==> src/rtl/mult_add_pkg.sv <==
// Shared constants for the signed multiply-add datapath and its downstream stats blocks.
package mult_add_pkg;

   localparam int unsigned DATA_W = 8;

   localparam logic signed [DATA_W-1:0] SMIN = -8'sd128;
   localparam logic signed [DATA_W-1:0] SMAX = 8'sd127;

   // Width of a sum of 2^log2n samples of data_w bits that can never overflow.
   function automatic int unsigned sum_w(input int unsigned data_w, input int unsigned log2n);
      return data_w + log2n;
   endfunction

endpackage

==> src/rtl/win_minmax.sv <==
// Running signed min/max over a window, with clear and update enables.
module win_minmax import mult_add_pkg::*; #(
   parameter int unsigned W = mult_add_pkg::DATA_W
) (
   input  logic                clk,
   input  logic                rst,
   input  logic                clr,
   input  logic                upd,
   input  logic signed [W-1:0] d,
   output logic signed [W-1:0] mn,
   output logic signed [W-1:0] mx,
   output logic signed [W-1:0] nxt_mn_c,
   output logic signed [W-1:0] nxt_mx_c
);

   localparam logic signed [W-1:0] POS_MAX = {1'b0, {(W-1){1'b1}}};
   localparam logic signed [W-1:0] NEG_MAX = {1'b1, {(W-1){1'b0}}};

   // Values the registers would take with this edge's sample folded in.
   always_comb begin
      nxt_mn_c = mn;
      nxt_mx_c = mx;
      if (upd) begin
         if (d < mn) nxt_mn_c = d;
         if (d > mx) nxt_mx_c = d;
      end
   end

   // Clear wins over update so a closing sample never leaks into the next window.
   always_ff @(posedge clk) begin
      if (rst || clr) begin
         mn <= POS_MAX;
         mx <= NEG_MAX;
      end else begin
         mn <= nxt_mn_c;
         mx <= nxt_mx_c;
      end
   end

endmodule

==> src/rtl/mult_add_win_stats.sv <==
// Windowed sum/mean/min/max over the multiply-add result stream, with early flush.
module mult_add_win_stats import mult_add_pkg::*; #(
   parameter int unsigned DATA_W = mult_add_pkg::DATA_W,
   parameter int unsigned LOG2N  = 3
) (
   input  logic                                       clk,
   input  logic                                       rst,
   input  logic signed [DATA_W-1:0]                   din,
   input  logic                                       din_val,
   input  logic                                       flush,
   output logic signed [sum_w(DATA_W, LOG2N)-1:0]     sum_out,
   output logic signed [DATA_W-1:0]                   avg_out,
   output logic signed [DATA_W-1:0]                   min_out,
   output logic signed [DATA_W-1:0]                   max_out,
   output logic        [LOG2N:0]                      cnt_out,
   output logic                                       partial,
   output logic                                       val_out
);

   localparam int unsigned SW = sum_w(DATA_W, LOG2N);
   localparam int unsigned CW = LOG2N + 1;
   localparam int unsigned N  = 1 << LOG2N;

   logic signed [SW-1:0]     acc, acc_nxt_c;
   logic        [CW-1:0]     cnt, cnt_nxt_c;
   logic signed [DATA_W-1:0] mn, mx, mn_nxt_c, mx_nxt_c;
   logic                     close_c;

   always_comb begin
      acc_nxt_c = acc;
      cnt_nxt_c = cnt;
      if (din_val) begin
         acc_nxt_c = acc + {{LOG2N{din[DATA_W-1]}}, din};
         cnt_nxt_c = cnt + CW'(1);
      end
      close_c = (din_val && (cnt == CW'(N - 1))) || (flush && (cnt_nxt_c != '0));
   end

   win_minmax #(.W(DATA_W)) u_minmax (
      .clk      (clk),
      .rst      (rst),
      .clr      (close_c),
      .upd      (din_val),
      .d        (din),
      .mn       (mn),
      .mx       (mx),
      .nxt_mn_c (mn_nxt_c),
      .nxt_mx_c (mx_nxt_c)
   );

   // Accumulator/counter restart on the closing edge; results are held until the next close.
   always_ff @(posedge clk) begin
      if (rst) begin
         acc     <= '0;
         cnt     <= '0;
         sum_out <= '0;
         avg_out <= '0;
         min_out <= '0;
         max_out <= '0;
         cnt_out <= '0;
         partial <= 1'b0;
         val_out <= 1'b0;
      end else if (close_c) begin
         acc     <= '0;
         cnt     <= '0;
         sum_out <= acc_nxt_c;
         avg_out <= DATA_W'(acc_nxt_c >>> LOG2N);
         min_out <= mn_nxt_c;
         max_out <= mx_nxt_c;
         cnt_out <= cnt_nxt_c;
         partial <= (cnt_nxt_c < CW'(N));
         val_out <= 1'b1;
      end else begin
         acc     <= acc_nxt_c;
         cnt     <= cnt_nxt_c;
         val_out <= 1'b0;
      end
   end

endmodule

==> config.mk <==
export PLATFORM = asap7
export DESIGN_NAME = mult_add_win_stats
export DESIGN_NICKNAME = d
export VERILOG_FILES = /design/src/rtl/mult_add_pkg.sv /design/src/rtl/win_minmax.sv /design/src/rtl/mult_add_win_stats.sv
export SDC_FILE = /design/constraint.sdc
export NUM_CORES = 1
export LEC_CHECK = 0
export CORE_MARGIN = 1.5
export CORE_UTILIZATION = 57
export CORNER = TC
export DETAILED_ROUTE_END_ITERATION = 8
export DONT_BUFFER_PORTS = 1
export PLACE_DENSITY = 0.77
export SYNTH_ARGS = -nofsm -noshare
export SYNTH_HDL_FRONTEND = slang
export SYNTH_SLANG_ARGS = --single-unit
==> constraint.sdc <==
# times in ps, capacitances in fF
create_clock -name clk -period 319 [get_ports clk]
set_input_delay 15.95 -clock clk [delete_from_list [all_inputs] [get_ports clk]]
set_output_delay 15.95 -clock clk [all_outputs]
set_load 2 [all_outputs]
**Yosys cells after proc, flatten, opt, wreduce, memory -nomap -nowiden**

Index checks and enable logic that the tools add are counted.
W data, S select, Z words.

- Add/sub/neg operators: 2
- Magnitude comparators: 3
- Equal/unequal tests: 1
- Muxes and demuxes: 7
- Reduce and logical (&&, ||, !) cells: 6

Operators by type and width:

| operator | number |
|---|---|
| $mux W8 | 4 |
| $add A11 B11 Y11 | 1 |
| $mux W11 | 1 |
| $gt A8 B8 Y1 | 1 |
| $lt A8 B8 Y1 | 1 |
| $add A4 B1 Y4 const B | 1 |
| $eq A4 B3 Y1 const B | 1 |
| $lt A4 B4 Y1 const B | 1 |
| $mux W4 | 1 |
| $reduce_bool A4 Y1 | 1 |
| $logic_and A1 B1 Y1 | 2 |
| $logic_or A1 B1 Y1 | 2 |
| $reduce_or A2 Y1 | 1 |
| $mux W1 | 1 |

- Register bits: 72
- Bits of input ports: 12
- Logic and storage cells: 30

**Depth between registers and ports, before layout**

- Depth in word-level cells: 6
- Depth in mapped cells: 10
- Gate-level depth less buffers: 10

**By module**

From an unflattened synthesis, not the netlist that was laid out.

- Cells, all modules: 442
- Area, all modules: 57.839 um2

By module, submodules not included:

| module | instances | cells each | area each (um2) |
|---|---|---|---|
| mult_add_win_stats | 1 | 307 | 38.812 |
| win_minmax | 1 | 135 | 19.027 |

**Worst setup path after synthesis**

OpenSTA, ideal clock, no wires.

- Kind: reg2reg
- Start point: register acc[0]
- End point: register sum_out[10]
- Setup time: 17.6 ps
- Arrival time: 305.7 ps
- Data required time: 301.4 ps
- Setup slack: -4.3 ps
- Stages on the path, launching flop included: 10
- Buffers on the path: 0
- Cells stage by stage: DFFHQNx1 > NOR2x1 > FAx1 > INVx1 > MAJx2 > AO221x1 > AO32x1 > XNOR2x2 > AND5x1 > OR3x1

- Word-level cells in the longest chain between the ends: 2

RTL lines:

| what | RTL line | source |
|---|---|---|
| start: declaration | mult_add_win_stats.sv:24 | `logic signed [SW-1:0] acc, acc_nxt_c;` |
| start signal: assignment | mult_add_win_stats.sv:74 | `acc <= acc_nxt_c;` |
| $add A11 B11 Y11 | mult_add_win_stats.sv:33 | `acc_nxt_c = acc + {{LOG2N{din[DATA_W-1]}}, din};` |
| $mux W11 | mult_add_win_stats.sv:32 | `if (din_val) begin` |
| end signal: assignment | mult_add_win_stats.sv:66 | `sum_out <= acc_nxt_c;` |
| end: declaration | mult_add_win_stats.sv:11 | `output logic signed [sum_w(DATA_W, LOG2N)-1:0] sum_out,` |

No other way between the ends.
A chain may end at the register's enable or synchronous reset.

**Worst setup path after layout**

- Start point: register acc[1]
- End point: register sum_out[10]

The elaborated chain is that of the path after synthesis.

==> impl_metrics.env <==
export IMPL_hp_class="in2reg"
export IMPL_finalSetupTns_ps=-3.18
export IMPL_final_setup_worst_slack_ps=-3.18
export IMPL_critPathMaxFanout=4
export IMPL_clockPowerShare_pct=36.0
export IMPL_clock_latency_ps=65
export IMPL_port_buffers=0
export IMPL_pwr_share_seq_pct=40.5
export IMPL_power_switching_mw=0.189
export IMPL_startpoint_type="register"
export IMPL_synthToLayoutAreaGrowth_pct=12.2
export IMPL_io_pins=53
export IMPL_drc=0
export IMPL_grt_pass1_vias=3534
export IMPL_ys_seq_area_share_pct=34.8
export IMPL_clkTransAtPathRegs_ps=36
export IMPL_vdd_drop_max_uv=4770
export IMPL_r2r_end="sum_out[10]"
export IMPL_grt_pass1_wl_um=1670
export IMPL_drv_cap=0
export IMPL_cp_cell_sequence="INVx2 > FAx1 > INVx1 > MAJx2 > AO221x1 > AO32x1 > XNOR2x2 > AND5x1 > OR3x1"
export IMPL_max_stage_delay_ps=67
export IMPL_synth_ff_type="DFFHQNx1"
export IMPL_combPwrFrac_pct=23.6
export IMPL_grt_start_max_net_pins=27
export IMPL_synth_nets=430
export IMPL_use_m4_pct=3.28
export IMPL_grt_m3_usage_pct=17.6
export IMPL_fin_crit_sh_pct=101
export IMPL_placed_area_um2=54.3
export IMPL_nets=467
export IMPL_synth_seq_cells=64
export IMPL_slowest_stage="DFFHQNx1"
export IMPL_slew_headroom_pct=53.5
export IMPL_cts_sinks=64
export IMPL_min_from="flush"
export IMPL_status="finished with violations"
export IMPL_place_inst=469
export IMPL_hold_depth=5
export IMPL_stdcell_area_um2=60.3
export IMPL_antenna_left=0
export IMPL_wire_per_inst_um=1.97
export IMPL_place_ws_ps=-2.30
export IMPL_final_setup_viol_count=1
export IMPL_start_util_pct=58.8
export IMPL_htreeDepth=3
export IMPL_violations="negative setup slack"
export IMPL_final_common_cell="DFFHQNx1"
export IMPL_hold_end="sum_out[8]"
export IMPL_synth_area_per_cell_um2=0.129
export IMPL_post_route_min_period_ps=322
export IMPL_rsz0062_at_grt="true"
export IMPL_drt_total_wl_um=1040
export IMPL_n_antenna_cell=0
export IMPL_crit_buf_inv=2
export IMPL_fmax_mhz=3100
export IMPL_hold_viol=0
export IMPL_die_y_um=12.7
export IMPL_die_area_um2=161
export IMPL_swShare_pct=27.6
export IMPL_p_per_area_nw_per_um2=11400
export IMPL_mostFrequentLayoutCells="64 x DFFHQNx1, 51 x INVx1, 47 x BUFx2, 25 x NAND2x1, 22 x AND2x2"
export IMPL_cp_required_ps=373
export IMPL_m2_usage_pct=15.1
export IMPL_cts_root_buf="BUFx2"
export IMPL_dp_final_hpwl_um=697
export IMPL_async_flop_share_pct=0
export IMPL_rrSetupSlack_ps=-3
export IMPL_yosysWarnings=1
export IMPL_grt_ovfl_total=0
export IMPL_cts_tree="done"
export IMPL_syn_area_um2=53.7
export IMPL_drive_gt1_share_pct=43.8
export IMPL_place_congestion=0.567
export IMPL_cts_buffers=9
export IMPL_cpLargestDelayFamily="flip-flops"
export IMPL_layout_cells_non_filler=529
export IMPL_dr_pass1_iters=4
export IMPL_worstSetupPathType="reg2reg"
export IMPL_p_leak_nw=51.0
export IMPL_num_rows=35
export IMPL_tightest_slew_ps=149
export IMPL_design_core_area_um2=91.3
export IMPL_r2r_start="acc[1]"
export IMPL_p_int_mw=0.496
export IMPL_grt_busiest_layer="M3"
export IMPL_rr_worst_depth=9
export IMPL_grt_total_usage_pct=7.84
export IMPL_viasPerCell=7.07
export IMPL_ys_types=42
export IMPL_cts_buffer_depth=2
export IMPL_drv_slew=0
export IMPL_syn_instance_count=417
export IMPL_initialDrtViolationCount=75
export IMPL_vias=3740
export IMPL_fin_skew_ps=6.48
export IMPL_cp_arrival_ps=376
export IMPL_cp_end_kind="register"
export IMPL_die_width_um=12.7
## synthesized netlist by cell type, types with 11 or more instances
master | instances | area share (%)
DFFHQNx1 | 64 | 35
INVx1 | 52 | 4.2
NAND2x1 | 26 | 4.2
AND2x2 | 22 | 3.6
BUFx2 | 21 | 2.9
AND3x1 | 20 | 3.3
OA21x2 | 20 | 3.8
OR2x2 | 20 | 3.3
NOR2x1 | 19 | 3.1
XNOR2x2 | 19 | 5.7
AO21x1 | 17 | 2.8
OA211x2 | 15 | 3.3
OR3x1 | 11 | 1.8
## flip-flops by register name, indices dropped and copies added, names as in the netlist
signal / count
acc: 11
cnt: 4
cnt_out: 4
max_out: 8
min_out: 8
partial: 1
sum_out: 11
u_minmax.mn: 8
u_minmax.mx: 8
val_out: 1
## timing repair
item | CTS | global route
setup buffers | 1 | 5
resized for setup | 0 | 2
endpoints found under the hold margin | 53 | 4
pin swaps | 2 | 1
hold buffers | 33 | 5
endpoints found under the setup margin | 4 | 12
## layer usage
metal	up-vias	wire length [um]
M1	1475	-
M2	2022	373
M3	196	544
M4	47	91
M5	0	29
M6	0	0
M7	-	0
## power groups by stage
| stage | Sequential (mW) | Clock [mW] | Combinational, mW |
|---|---|---|---|
| floorplan | 0.285 | 0 | 0.144 |
| global route | 0.278 | 0.254 | 0.169 |
| global placement | 0.287 | 0 | 0.145 |
| detailed placement | 0.287 | 0 | 0.147 |
| finish | 0.277 | 0.246 | 0.162 |
| CTS | 0.277 | 0.247 | 0.158 |
## area by class of cell
cell class / instances / area, um^2
well taps: 70 / 2.04
clock inverters: 2 / 0.190
multi-input cells: 267 / 30.0
fillers: 473 / 31.1
flip-flops and latches: 64 / 18.7
inverters: 57 / 2.58
clock buffers: 14 / 2.38
repair buffers: 55 / 4.37
## kinds of logic (layout without fill, tap and decap cells)
group                      Yosys count  after routing  synth area share, %
and+or+nand+nor                    132            132                 22.3
AOI/OAI and AO/OA                  105            105                 24.7
buffers and inverters               86            128                 9.42
DFF                                 64             64                 34.8
xor gates and xnor gates            25             25                 7.52
adders and majority gates            5              5                 1.36
## stage by stage
step / util (%) / total power, mW / hold slack, ps
finish: 66.0 / 0.685 / 2.94
global route: 66.0 / 0.701 / 0.0445
CTS: 64.9 / 0.681 / -61.2
detailed placement: 59.4 / 0.434 / 12.4
global placement: 59.4 / 0.432 / 12.3
floorplan: - / 0.429 / 11.6
## worst reg2reg max path: cells and delay by family, from the launching register on
| family | cells | stage delay [ps] |
|---|---|---|
| AO/OA/AOI/OAI | 2 | 61 |
| XOR/XNOR | 1 | 36 |
| AND/OR/NAND/NOR | 2 | 56 |
| flip-flops | 1 | 67 |
| buffers and inverters | 2 | 30 |
| adder cells (fa/ha/maj) | 2 | 61 |
## worst max-delay path by stage
| stage | cells past startpoint | from | slack (ps) | endpoint |
|---|---|---|---|---|
| after floorplan | 9 | acc[0] | 4 | sum_out[10] |
| after global placement | 9 | acc[1] | 4 | sum_out[10] |
| after detailed placement | 9 | acc[1] | -2 | sum_out[10] |
| after CTS | 9 | acc[0] | -6 | sum_out[10] |
| after global routing | 9 | acc[0] | -7 | sum_out[10] |
| final | 9 | acc[1] | -3 | sum_out[10] |
Power figures use the tool's default switching activity.
